--- src/rtl/hazard_control_unit_pkg.sv ---
// Shared types for the hazard/forwarding controller: forward-select encoding,
// exception FSM states and the destination-shadow entries kept per stage.
package hazard_control_unit_pkg;

  localparam int unsigned HCU_REG_W = 3;
  localparam int unsigned HCU_CNT_W = 3;

  typedef enum logic [1:0] {
    FWD_REG    = 2'd0,
    FWD_P3_ALU = 2'd1,
    FWD_P4_ALU = 2'd2,
    FWD_P4_MEM = 2'd3
  } fwd_sel_t;

  typedef enum logic [1:0] {
    ST_RUN    = 2'd0,
    ST_DRAIN  = 2'd1,
    ST_VECTOR = 2'd2
  } hcu_state_t;

  typedef struct packed {
    logic                 valid;
    logic [HCU_REG_W-1:0] alu_rd;
    logic                 alu_we;
    logic [HCU_REG_W-1:0] mem_rd;
    logic                 mem_we;
    logic                 mem_read;
  } shadow_t;

  typedef struct packed {
    shadow_t              dst;
    logic [HCU_REG_W-1:0] alu_rm;
    logic [HCU_REG_W-1:0] alu_rn;
    logic [HCU_REG_W-1:0] mem_rn;
    logic [HCU_REG_W-1:0] mem_rd;
  } s2_shadow_t;

endpackage

--- src/rtl/hazard_control_unit_fwd_select.sv ---
// Forward-select comparator for one EX operand: youngest valid producer wins,
// and in MEM/WB the load slot beats the ALU slot on the same destination.
module hazard_control_unit_fwd_select
  import hazard_control_unit_pkg::*;
(
  input  logic [HCU_REG_W-1:0] src,
  input  shadow_t              s3,
  input  shadow_t              s4,
  output fwd_sel_t             sel_c
);

  // The EX/MEM load slot cannot forward (load-use stall covers it); fields kept for symmetry.
  logic unused_fields;
  assign unused_fields = ^{s3.mem_rd, s3.mem_we, s3.mem_read, s4.mem_read};

  always_comb begin
    sel_c = FWD_REG;
    if (s3.valid && s3.alu_we && (s3.alu_rd == src)) begin
      sel_c = FWD_P3_ALU;
    end else if (s4.valid && s4.mem_we && (s4.mem_rd == src)) begin
      sel_c = FWD_P4_MEM;
    end else if (s4.valid && s4.alu_we && (s4.alu_rd == src)) begin
      sel_c = FWD_P4_ALU;
    end
  end

endmodule

--- src/rtl/hazard_control_unit.sv ---
// Hazard and forwarding controller for the two-slot VLIW pipe: shadows the
// destination info of ID/EX, EX/MEM, MEM/WB and drives stall/flush/forward/exception controls.
module hazard_control_unit
  import hazard_control_unit_pkg::*;
#(
  parameter int unsigned REG_W        = HCU_REG_W,
  parameter int unsigned DRAIN_CYCLES = 2
) (
  input  logic             clk,
  input  logic             reset,
  input  logic             id_valid,
  input  logic [REG_W-1:0] id_alu_rm,
  input  logic [REG_W-1:0] id_alu_rn,
  input  logic [REG_W-1:0] id_alu_rd,
  input  logic [REG_W-1:0] id_mem_rn,
  input  logic [REG_W-1:0] id_mem_rd,
  input  logic             id_alu_regWrite,
  input  logic             id_mem_regWrite,
  input  logic             id_memRead,
  input  logic             id_memWrite,
  input  logic             ex_isBranch,
  input  logic             ex_isJump,
  input  logic             ex_flag_N,
  input  logic             ex_undefinedInstruction,
  output logic             pcWrite,
  output logic             p1_pipeline_regWrite,
  output logic             p2_pipeline_regWrite,
  output logic             p3_pipeline_regWrite,
  output logic             p4_pipeline_regWrite,
  output logic             IF_flush,
  output logic             ID_flush,
  output logic             EX_flush,
  output logic             isException,
  output logic [1:0]       f_alu_reg_rm_sel,
  output logic [1:0]       f_alu_reg_rn_sel,
  output logic [1:0]       f_mem_reg_rn_sel,
  output logic [1:0]       f_mem_reg_rd_sel
);

  hcu_state_t           state_q, state_d;
  logic [HCU_CNT_W-1:0] cnt_q, cnt_d;
  s2_shadow_t           s2_q, s2_d;
  shadow_t              s3_q, s3_d;
  shadow_t              s4_q, s4_d;

  s2_shadow_t id_entry_c;
  logic       load_use_c;
  logic       redirect_c;
  logic       exception_c;
  fwd_sel_t   rm_sel_c, rn_sel_c, mrn_sel_c, mrd_sel_c;

  // Bundle currently in ID, narrowed to shadow layout
  always_comb begin
    id_entry_c              = '0;
    id_entry_c.dst.valid    = id_valid;
    id_entry_c.dst.alu_rd   = HCU_REG_W'(id_alu_rd);
    id_entry_c.dst.alu_we   = id_alu_regWrite;
    id_entry_c.dst.mem_rd   = HCU_REG_W'(id_mem_rd);
    id_entry_c.dst.mem_we   = id_mem_regWrite;
    id_entry_c.dst.mem_read = id_memRead;
    id_entry_c.alu_rm       = HCU_REG_W'(id_alu_rm);
    id_entry_c.alu_rn       = HCU_REG_W'(id_alu_rn);
    id_entry_c.mem_rn       = HCU_REG_W'(id_mem_rn);
    id_entry_c.mem_rd       = HCU_REG_W'(id_mem_rd);
  end

  // Hazard detection against the bundle in EX
  always_comb begin
    load_use_c = s2_q.dst.valid && s2_q.dst.mem_read && s2_q.dst.mem_we &&
                 ((s2_q.dst.mem_rd == id_entry_c.alu_rm) ||
                  (s2_q.dst.mem_rd == id_entry_c.alu_rn) ||
                  (s2_q.dst.mem_rd == id_entry_c.mem_rn) ||
                  (id_memWrite && (s2_q.dst.mem_rd == id_entry_c.mem_rd)));
    redirect_c  = s2_q.dst.valid && (ex_isJump || (ex_isBranch && ex_flag_N));
    exception_c = s2_q.dst.valid && ex_undefinedInstruction;
  end

  always_ff @(posedge clk) begin
    if (reset) begin
      state_q <= ST_RUN;
      cnt_q   <= '0;
      s2_q    <= '0;
      s3_q    <= '0;
      s4_q    <= '0;
    end else begin
      state_q <= state_d;
      cnt_q   <= cnt_d;
      s2_q    <= s2_d;
      s3_q    <= s3_d;
      s4_q    <= s4_d;
    end
  end

  // Exception FSM and pipeline control; exception > redirect > load-use stall
  always_comb begin
    state_d              = state_q;
    cnt_d                = cnt_q;
    pcWrite              = 1'b1;
    p1_pipeline_regWrite = 1'b1;
    p2_pipeline_regWrite = 1'b1;
    p3_pipeline_regWrite = 1'b1;
    p4_pipeline_regWrite = 1'b1;
    IF_flush             = 1'b0;
    ID_flush             = 1'b0;
    EX_flush             = 1'b0;
    isException          = 1'b0;
    unique case (state_q)
      ST_RUN: begin
        if (exception_c) begin
          IF_flush = 1'b1;
          ID_flush = 1'b1;
          EX_flush = 1'b1;
          pcWrite  = 1'b0;
          cnt_d    = '0;
          state_d  = ST_DRAIN;
        end else if (redirect_c) begin
          IF_flush = 1'b1;
          ID_flush = 1'b1;
        end else if (load_use_c) begin
          pcWrite              = 1'b0;
          p1_pipeline_regWrite = 1'b0;
          ID_flush             = 1'b1;
        end
      end
      ST_DRAIN: begin
        pcWrite              = 1'b0;
        p1_pipeline_regWrite = 1'b0;
        p2_pipeline_regWrite = 1'b0;
        cnt_d                = cnt_q + HCU_CNT_W'(1);
        if (cnt_q == HCU_CNT_W'(DRAIN_CYCLES - 1)) begin
          cnt_d   = '0;
          state_d = ST_VECTOR;
        end
      end
      ST_VECTOR: begin
        isException = 1'b1;
        IF_flush    = 1'b1;
        state_d     = ST_RUN;
      end
      default: begin
        state_d = ST_RUN;
        cnt_d   = '0;
      end
    endcase
    // Stale shadows must not leak into the reset cycle
    if (reset) begin
      pcWrite              = 1'b1;
      p1_pipeline_regWrite = 1'b1;
      p2_pipeline_regWrite = 1'b1;
      p3_pipeline_regWrite = 1'b1;
      p4_pipeline_regWrite = 1'b1;
      IF_flush             = 1'b0;
      ID_flush             = 1'b0;
      EX_flush             = 1'b0;
      isException          = 1'b0;
    end
  end

  // Shadows advance with the real pipeline registers; flush or bubble clears valid
  always_comb begin
    s2_d = s2_q;
    s3_d = s3_q;
    s4_d = s4_q;
    if (p2_pipeline_regWrite) begin
      s2_d           = id_entry_c;
      s2_d.dst.valid = id_valid && !ID_flush;
    end
    if (p3_pipeline_regWrite) begin
      s3_d       = s2_q.dst;
      s3_d.valid = s2_q.dst.valid && !EX_flush;
    end
    if (p4_pipeline_regWrite) begin
      s4_d = s3_q;
    end
  end

  hazard_control_unit_fwd_select u_fwd_alu_rm (
    .src(s2_q.alu_rm), .s3(s3_q), .s4(s4_q), .sel_c(rm_sel_c)
  );
  hazard_control_unit_fwd_select u_fwd_alu_rn (
    .src(s2_q.alu_rn), .s3(s3_q), .s4(s4_q), .sel_c(rn_sel_c)
  );
  hazard_control_unit_fwd_select u_fwd_mem_rn (
    .src(s2_q.mem_rn), .s3(s3_q), .s4(s4_q), .sel_c(mrn_sel_c)
  );
  hazard_control_unit_fwd_select u_fwd_mem_rd (
    .src(s2_q.mem_rd), .s3(s3_q), .s4(s4_q), .sel_c(mrd_sel_c)
  );

  assign f_alu_reg_rm_sel = reset ? 2'(FWD_REG) : 2'(rm_sel_c);
  assign f_alu_reg_rn_sel = reset ? 2'(FWD_REG) : 2'(rn_sel_c);
  assign f_mem_reg_rn_sel = reset ? 2'(FWD_REG) : 2'(mrn_sel_c);
  assign f_mem_reg_rd_sel = reset ? 2'(FWD_REG) : 2'(mrd_sel_c);

endmodule

--- config.mk ---
export PLATFORM = ihp-sg13g2
export DESIGN_NAME = hazard_control_unit
export DESIGN_NICKNAME = d
export VERILOG_FILES = /design/src/rtl/hazard_control_unit_pkg.sv /design/src/rtl/hazard_control_unit_fwd_select.sv /design/src/rtl/hazard_control_unit.sv
export SDC_FILE = /design/constraint.sdc
export NUM_CORES = 1
export LEC_CHECK = 0
export BUFFER_PORTS_ARGS = -buffer_cell sg13g2_buf_2
export CAP_MARGIN = 20
export CORE_AREA = 22 22 111 114
export DETAILED_ROUTE_END_ITERATION = 8
export DIE_AREA = 0 0 133 136
export GPL_TIMING_DRIVEN = 0
export PLACE_DENSITY = 0.79
export SETUP_SLACK_MARGIN = 0.02
export SYNTH_ARGS = -nofsm -noshare
export SYNTH_HDL_FRONTEND = slang
export SYNTH_SLANG_ARGS = --single-unit
--- constraint.sdc ---
create_clock -name clk -period 1.3 [get_ports clk]
set_input_delay 0 -clock clk [delete_from_list [all_inputs] [get_ports clk]]
set_output_delay 0 -clock clk [all_outputs]
set_load 0.005 [all_outputs]
==> results of run 1 <==
[where the power goes]
| group | switching (uW) | internal [uW] |
|---|---|---|
| combinational | 158 | 184 |
| clock | 293 | 268 |
| sequential | 49.9 | 1820 |
| total | 500 | 2270 |
[area by class of cell]
cell class,instances,area (um2),share of cell area (%)
Buffer,10,74.4,1.32
Clock buffer,9,131,2.32
Clock inverter,6,32.7,0.580
Inverter,9,50.8,0.902
Multi-Input combinational cell,192,1980,35.2
Sequential cell,42,2060,36.6
Tie cell,44,319,5.67
Timing Repair Buffer,84,978,17.4
[what timing repair did]
action | CTS | global route
hold buffers | 19 | 0
endpoints found under the setup margin | 5 | 3
resized for setup | 10 | 7
setup buffers | 1 | 13
pin swaps | 5 | 6
hold endpoints to repair | 19 | 0
[sequential cells by signal, indices dropped and copies added, names as in the netlist]
register / cells
state_q: 2
cnt_q: 3
s3_q: 9
s4_q: 9
s2_q: 19
[cells in the mapped netlist, drive strengths merged]
library cell,number,area [um2]
dfrbpq,42,2060
or3,1,12.7
nor3,3,27.2
nand2,40,294
o21ai,9,81.6
nand3,4,36.3
and2,6,54.4
nand4,12,131
inv,9,49.0
or4,4,58.1
nand2b,1,9.07
tiehi,1,7.26
xor2,12,174
nor2b,18,163
a21oi,36,327
nor2,7,54.4
and4,1,14.5
a22oi,1,10.8
xnor2,36,523
a21o,1,12.7
buf,13,145
[per-layer routing]
| layer | vias up | global-route usage, % | wire length, um |
|---|---|---|---|
| Metal5 | - | 0 | 0 |
| Metal4 | 0 | 0 | 287 |
| Metal3 | 42 | 10.6 | 3780 |
| Metal2 | 933 | 17.9 | 4870 |
| Metal1 | 1116 | - | - |
[cell families after synthesis]
logic type / after synthesis / synth area share, %
buf+inv: 22 / 4.58
simple gates: 97 / 20.1
compound gates: 47 / 10.2
other cells: 1 / 0.171
flops: 42 / 48.5
xor+xnor: 48 / 16.4
[critical path: stages, from the launching register on]
cell      delay, ps
dfrbpq_2        220
buf_16           80
buf_4            90
xnor2_1          90
nand3_1          90
nand4_1          90
and4_1          180
a22oi_1          80
buf_2           100
[metrics by stage]
step	util (%)	instance area (um2)	power (uW)	setup TNS [ps]	hold WS, ps
final	69.9	5630	2770	0	31.1
after global routing	69.9	5630	2870	-86.9	31.6
after global placement	61.0	4920	2140	0	165
after detailed placement	62.0	5000	2160	0	169
after CTS	68.6	5530	2770	0	7.68
after floorplan	-	4550	2060	0	70.2
[worst max path at each step]
stage	from	to	cells past startpoint
3_5_place_dp	s2_q[0]	s2_q[21]	7
3_3_place_gp	state_q[0]	s2_q[18]	5
4_1_cts	s2_q[2]	p1_pipeline_regWrite	8
6_report	s2_q[2]	p1_pipeline_regWrite	8
5_1_grt	s2_q[2]	p1_pipeline_regWrite	7
2_1_floorplan	s2_q[0]	s2_q[21]	6
==> impl_metrics.yaml, run 1 <==
floorplan:
  die_boundary_height_um: 136
  ioPinCount: 43
  dieWidth_um: 133
  initial_utilization_pct: 52.7
  rows: 24
  die_area_um2: 18100
  n_tap_cell: 0
  core-area_um2: 8060
min_path:
  hold_depth: 4
  min_delay_worst_endpoint: "s2_q[21]"
  hold_class: "in2reg"
  min-delay-start: "reset"
global_routing:
  grt_antenna_before_repair: 0
  grt.total_usage_pct: 6.88
  pin_count_of_the_biggest_net_entering_global_routing: 9
  grt_pass1_wl_mm: 13.7
  globalRouteOverflowTotal: 0
  grt_pass1_vias: 2156
routing:
  drt_wl_total_mm: 8.93
  ant_nets: 0
  detailedRoute.firstIterationViolations: 89
  detailroute.via_count: 2091
  post_drt_wl_per_cell_um: 22.6
  drt_drc_violations_left: 0
  drt-vias-per-instance: 5.28
  detail_route.first_pass.iterations: 4
timing:
  max_slew.worst_pin.slew_ps: 217
  worst_slack_ps: 60.0
  fin_skew_ps: 5.55
  max_clock_freq_mhz: 806
  timing.final.crit_share_pct: 95.4
  worst_slew_margin_rel_pct: 91.3
  rsz0062_at_grt: "yes"
  maxSlewViolCount: 0
  fin_crit_ps: 1240
  hold_viol: 0
  setup-violations-final: 0
  fanout_violations: 0
logic_synthesis:
  netlist_area_before_placement_um2: 4240
  synth.lib_cells_used.distinct: 25
  synthesis.area_per_instance_um2: 16.5
  syn_inst: 257
  ys_seq_area_share_pct: 48.5
  yosysWarnings: 1
  ys_seq_elements: 42
finish:
  antenna-diode-count: 0
  mostFrequentLayoutCells: "tiehi (44), buf_2 (42), nand2_1 (39), dfrbpq_1 (39)"
  layout.cells.most_common: "tiehi"
  finish.net_count: 418
  fin_cells: 396
  n_fill_cell: 386
  synthesis_to_finish_area_growth_pct: 32.8
  drive_above_1_share_pct: 15.4
worst_setup_path:
  endpoint_kind: "output port"
  critical_path.reg2reg.startpoint: "s2_q[2]"
  cp-start-kind: "flop"
  crit-reg2reg-capture: "s2_q[21]"
  critical_path_required_ps: 1300
  worstSetupPathType: "reg2out"
  critPathArrivalTime_ps: 1240
  setup.reg_to_reg.worst_slack_ps: 160
  path_max_fanout: 5
  worst_r2r_path_depth: 9
placement:
  post-dp-hpwl_mm: 6.63
  port_buffers: 40
  detailedPlace.worstSlack_ps: 19.1
  dp_cells: 351
  gpl.final_weighted_congestion: 0.511
power:
  p_leak_uw: 0.185
  ir_drop_mv: 10.7
  power.density_cell_area_nw_per_um2: 493
clock_network:
  cts_max_path_buffers: 2
  clk-insertion-delay-late_ps: 230
  cts_tree: "built"
  cts_root_buf: "buf_4"
  cts_made_buffers: 9
  cts.sinks: 42
  h_tree_depth: 3
  cts.reportedPaths.clkPinSlew_ps: 40
outcome:
  outcome: "completed"
flow_run:
  maxcap_violations: 0
Power figures use the tool's default switching activity.
==> run 2, diff against run 1 <==
RECOVER_POWER = 100   (was default)
==> impl_metrics.yaml, run 2 (synthesis gave the netlist of run 1 again) <==
floorplan:
  initial_utilization_pct: 52.7
  rows: 24
  n_tap_cell: 0
  die_area_um2: 18100
  core-area_um2: 8060
  dieWidth_um: 133
  ioPinCount: 43
  die_boundary_height_um: 136
global_routing:
  pin_count_of_the_biggest_net_entering_global_routing: 9
  grt-busiest-layer: "Metal2"
  grt_antenna_before_repair: 0
  grt_pass1_wl_mm: 13.7
  use_metal3_pct: 10.6
  grt.total_usage_pct: 6.88
  grt_pass1_vias: 2156
  globalRouteOverflowTotal: 0
  grtUsagemetal4_pct: 0
  globalRoutemetal2Util_pct: 17.9
routing:
  detailedRoute.firstIterationViolations: 88
  drt_wl_total_mm: 8.89
  post_drt_wl_per_cell_um: 22.5
  metal3RoutedLength_mm: 3.75
  drt-vias-per-instance: 5.30
  detailroute.via_count: 2100
  drt_drc_violations_left: 0
  ant_nets: 0
  detail_route.wirelength.metal2_mm: 4.85
  detail_route.first_pass.iterations: 4
  dr_wl_metal4_um: 290
worst_setup_path:
  slowest_stage: "dfrbpq_2"
  critPathArrivalTime_ps: 1240
  path_max_fanout: 5
  cp.buffers_inverters: 3
  setup.reg_to_reg.worst_slack_ps: 110
  timing.critical_path.slowest_cell_delay_ps: 220
  critical-path-top-delay-family: "simple AND/OR/NAND/NOR gates"
  worstSetupPathType: "reg2out"
  endpoint_kind: "output port"
  cp-start-kind: "flop"
  timing.critical_path.cells: "buf_16, buf_4, xnor2_1, nand3_1, nand4_1, and4_1, a22oi_1, buf_2"
  critical_path_required_ps: 1300
power:
  ir_drop_mv: 10.7
  power.density_cell_area_nw_per_um2: 494
  p_leak_uw: 0.184
finish:
  n_fill_cell: 394
  mostFrequentLayoutCells: "tiehi (44), nand2_1 (40), buf_1 (40), dfrbpq_1 (39)"
  antenna-diode-count: 0
  fin_cells: 396
  top_register_by_number_of_flip_flops: "s2_q"
  largestRegisters: "s2_q: 19 flops, s3_q: 9 flops, s4_q: 9 flops"
  drive_above_1_share_pct: 12.1
  finish.net_count: 418
  synthesis_to_finish_area_growth_pct: 32.2
  stdcell_area_um2: 5610
  post-route-util_pct: 69.6
  layout.cells.most_common: "tiehi"
  largest_register_ffs: 19
timing:
  worst_slew_margin_rel_pct: 91.4
  hold_viol: 0
  setup-violations-final: 0
  timing.final.crit_share_pct: 95.4
  maxSlewViolCount: 0
  max_clock_freq_mhz: 807
  rsz0062_at_grt: "yes"
  fin_crit_ps: 1240
  holdWs_ps: 67.6
  fin_skew_ps: 5.82
  fanout_violations: 0
  max_slew.worst_pin.slew_ps: 217
placement:
  dp_cells: 351
  gpl.final_weighted_congestion: 0.511
  port_buffers: 40
  post-dp-hpwl_mm: 6.63
  postPlaceCellArea_um2: 5000
clock_network:
  clk-insertion-delay-late_ps: 230
  cts_max_path_buffers: 2
  cts.reportedPaths.clkPinSlew_ps: 40
  cts_tree: "built"
  h_tree_depth: 3
  cts.sinks: 42
  cts_made_buffers: 9
  cts_root_buf: "buf_4"
outcome:
  outcome: "completed"
min_path:
  hold_class: "in2reg"
flow_run:
  maxcap_violations: 0
## run 2: cell types whose count changed in the layout (fill, tap and decap cells not counted)
cell / before / now
buf_1: 29 / 40
buf_2: 42 / 31
inv_1: 14 / 15
inv_2: 1 / 0
nand2_1: 39 / 40
nand2_2: 1 / 0
## run 2: final cells by class
cell class,count,area (um2),area share (%)
timing repair buffer,84,958,17.1
buffer,10,74.4,1.33
inverter,9,49.0,0.874
clock buffer,9,131,2.33
sequential,42,2060,36.8
multi-input combinational,192,1980,35.3
clock inverter,6,32.7,0.583
tie,44,319,5.70
## run 2: path summary, 6_finish.rpt
path | startpoint | end | cells after the start
worst min-delay path | reset | s2_q[21] | 4
worst max-delay path | s2_q[2] | p1_pipeline_regWrite | 8
worst max register to register | state_q[1] | s2_q[6] | 6
worst min register to register | s3_q[3] | s4_q[3] | 1
## run 2: timing repair
action	in CTS	in global routing
resized for setup	10	7
setup endpoints to repair	5	3
hold buffers	19	0
setup buffers	1	13
endpoints found under the hold margin	19	0
pin swaps	5	6
## run 2: routing by layer
metal	part of all wire, %	up-vias
Metal5	0	-
Metal4	3.3	0
Metal3	42	45
Metal2	55	938
Metal1	-	1117
## run 2: worst register-to-register path, stage by stage (launching register included)
cell and delay [ps]:
dfrbpq_1 230, inv_1 100, nand2_1 160, buf_1 150
buf_1 210, nand2_1 110, a21oi_1 110
## run 2: power by group
part / switching, uW / internal [uW] / total, uW
clock: 292 / 268 / 560
combinational: 157 / 183 / 341
sequential: 49.3 / 1820 / 1870
## run 2: per-stage QoR
stage	setup TNS (ps)	setup slack [ps]	total power, uW
detailed placement	0	19.1	2160
global placement	0	290	2140
global route	-86.9	-52.0	2870
finish	0	60.1	2770
CTS	0	24.6	2770
floorplan	0	407	2060
==> run 3, diff against run 2 <==
ABC_AREA = 1   (was default)
CORE_AREA = 22 22 112 115   (was 22 22 111 114)
DIE_AREA = 0 0 134 137   (was 0 0 133 136)
PLACE_DENSITY = 0.78   (was 0.79)
==> impl_metrics.yaml, run 3 <==
logic_synthesis:
  yosysWarnings: 1
  synth.top_cell.area_share_pct: 47.4
  synth.top_cells.by_count: "dfrbpq_1 (42), nor2_1 (39), inv_1 (36), nand2_1 (34), o21ai_1 (23)"
  ys_seq_area_share_pct: 47.4
  netlist.top_cell.by_area: "dfrbpq_1"
  synth_area_leaders: "dfrbpq_1 (47%), nor2_1 (6.5%), xor2_1 (6.4%), nand2_1 (5.7%), o21ai_1 (4.8%)"
  ys_seq_elements: 42
  syn_inst: 294
  post-synth-top-count-cell: "dfrbpq_1"
  netlist_area_before_placement_um2: 4340
  synth.lib_cells_used.distinct: 22
  synth_top_flop_cell: "dfrbpq_1"
  synthesis.area_per_instance_um2: 14.8
floorplan:
  rows: 24
  initial_utilization_pct: 53.3
  ioPinCount: 43
  core-area_um2: 8140
  die_area_um2: 18400
  die_boundary_height_um: 137
  n_tap_cell: 0
  dieWidth_um: 134
power:
  power_switching_share_pct: 18.6
  power_report.internal_total_uw: 2260
  ir_drop_mv: 3.33
  power.combinational.fraction_pct: 12.2
  power.density_cell_area_nw_per_um2: 491
  p_leak_uw: 0.188
  power.clock.fraction_pct: 20.7
  power_frac_seq_pct: 67.1
  total_switching_power_uw: 517
  post-layout-total-power_uw: 2770
worst_setup_path:
  path_max_fanout: 8
  endpoint_kind: "output port"
  worst_r2r_path_depth: 8
  path_depth: 11
  critical-path-top-delay-family: "simple AND/OR/NAND/NOR gates"
  worstSetupPathType: "reg2out"
  setup.reg_to_reg.worst_slack_ps: 160
  critical_path.reg2reg.startpoint: "state_q[0]"
  cp-startpoint: "s2_q[1]"
  crit_path_end: "p1_pipeline_regWrite"
  critical_path_required_ps: 1300
  critPathArrivalTime_ps: 1210
  cp-start-kind: "flop"
  timing.critical_path.slowest_cell_delay_ps: 190
  crit-reg2reg-capture: "s2_q[7]"
  timing.critical_path.cells: "buf_8, buf_16, xnor2_1, nand2_1, nor2_2, nor2_2, nand2_2, nand3_1, nor2_1, nor2_1, buf_2"
  slowest_stage: "dfrbpq_1"
  cp.buffers_inverters: 3
global_routing:
  grtUsagemetal4_pct: 0
  use_metal3_pct: 11.0
  globalRoutemetal2Util_pct: 17.7
  grt_pass1_wl_mm: 14.1
  globalRouteOverflowTotal: 0
  grt-busiest-layer: "Metal2"
  grt_antenna_before_repair: 0
  grt.total_usage_pct: 7.00
  pin_count_of_the_biggest_net_entering_global_routing: 9
  grt_pass1_vias: 2205
placement:
  post-dp-hpwl_mm: 6.90
  detailedPlace.worstSlack_ps: 109
  gpl.final_weighted_congestion: 0.537
  port_buffers: 40
  postPlaceCellArea_um2: 5060
routing:
  detail_route.wirelength.metal2_mm: 5.08
  metal3RoutedLength_mm: 3.93
  drt-vias-per-instance: 5.31
  drt_drc_violations_left: 0
  detailedRoute.firstIterationViolations: 114
  drt_wl_total_mm: 9.29
  detailroute.via_count: 2248
  post_drt_wl_per_cell_um: 22.0
  dr_wl_metal4_um: 275
  detail_route.first_pass.iterations: 4
  ant_nets: 0
finish:
  stdcell_area_um2: 5650
  finish.net_count: 445
  top_register_by_number_of_flip_flops: "s2_q"
  largestRegisters: "s2_q: 19 flops, s3_q: 9 flops, s4_q: 9 flops"
  layout.cells.most_common: "tiehi"
  synthesis_to_finish_area_growth_pct: 30.2
  post-route-util_pct: 69.4
  largest_register_ffs: 19
  antenna-diode-count: 0
  drive_above_1_share_pct: 15.4
  mostFrequentLayoutCells: "tiehi (44), inv_1 (42), dfrbpq_1 (42), buf_2 (40), nor2_1 (37)"
clock_network:
  h_tree_depth: 3
  cts.sinks: 42
  cts_max_path_buffers: 2
  cts_made_buffers: 9
  clk-insertion-delay-late_ps: 230
  cts.reportedPaths.clkPinSlew_ps: 50
  cts_root_buf: "buf_4"
  cts_tree: "built"
outcome:
  outcome: "completed"
timing:
  rsz0062_at_grt: "yes"
  setup-violations-final: 0
  max_slew.worst_pin.slew_ps: 229
  worst_slew_margin_rel_pct: 90.9
  fanout_violations: 0
  fin_crit_ps: 1210
  fin_skew_ps: 5.24
  worst_slack_ps: 86.3
  holdWs_ps: 82.7
  max_clock_freq_mhz: 824
  timing.final.crit_share_pct: 93.4
  hold_viol: 0
  maxSlewViolCount: 0
min_path:
  hold_class: "in2reg"
  min-delay-start: "reset"
flow_run:
  maxcap_violations: 0
-- run 3: cell types whose count changed in the layout (fill, tap and decap cells not counted), sizes merged, moves of 7 or more --
cell	previous run	this run
nor3	3	10
a22oi	1	12
xor2	12	19
nand3	4	14
buf	84	71
a21oi	36	10
nor4	0	8
o21ai	9	23
nor2	7	41
nor2b	18	11
inv	15	46
nand4	12	0
xnor2	36	10
-- run 3: per-layer routing --
metal | vias to the layer above | share of wire, %
Metal3 | 68 | 42
Metal1 | 1197 | -
Metal5 | - | 0
Metal4 | 0 | 3.0
Metal2 | 983 | 55
-- run 3: power groups by stage --
| stage | clock (uW) | combinational [uW] | sequential (uW) |
|---|---|---|---|
| finish | 573 | 338 | 1860 |
| global route | 632 | 371 | 1870 |
| CTS | 592 | 318 | 1860 |
| detailed placement | 0 | 276 | 1880 |
| global placement | 0 | 261 | 1880 |
| floorplan | 0 | 192 | 1870 |
-- run 3: layout make-up --
class | instances | area [um2]
inverter | 40 | 236
tie | 44 | 319
timing repair buffer | 71 | 807
fill | 407 | 2490
multi-input combinational | 200 | 1920
sequential | 42 | 2060
buffer | 11 | 145
clock inverter | 6 | 32.7
clock buffer | 9 | 131
-- run 3: what timing repair did --
action / 4_1_cts / 5_1_grt
hold endpoints to repair: 20 / 0
pin swaps: 0 / 5
hold buffers: 20 / 0
gates cloned: 0 / 0
resized for setup: 3 / 6
setup endpoints to repair: 5 / 5
setup buffers: 0 / 4
-- run 3: worst min-delay path: stages --
cell and delay (ps):
buf_2 100, inv_1 90, nand2_1 60, inv_1 30
-- run 3: how the worst min path moves through the flow --
stage | endpoint | slack [ps] | depth (start not counted)
2_1_floorplan | isException | 30 | 1
3_3_place_gp | s2_q[20] | 170 | 3
3_5_place_dp | s2_q[17] | 180 | 3
4_1_cts | s3_q[5] | 80 | 4
5_1_grt | s3_q[5] | 90 | 4
6_report | s3_q[5] | 80 | 4
-- run 3: kinds of logic (layout without fill, tap and decap cells) --
kind of cell / after synthesis / after routing / share of synthesized area (%)
compound gates: 46 / 46 / 10.2
xor+xnor: 29 / 29 / 9.70
buf+inv: 51 / 137 / 8.78
flops: 42 / 42 / 47.4
other cells: 1 / 44 / 0.167
simple gates: 125 / 125 / 23.7
-- run 3: stage by stage --
step,setup TNS [ps],cells
detailed placement,0,384
floorplan,0,337
CTS,0,419
finish,0,423
global route,-46.4,423
global placement,0,377
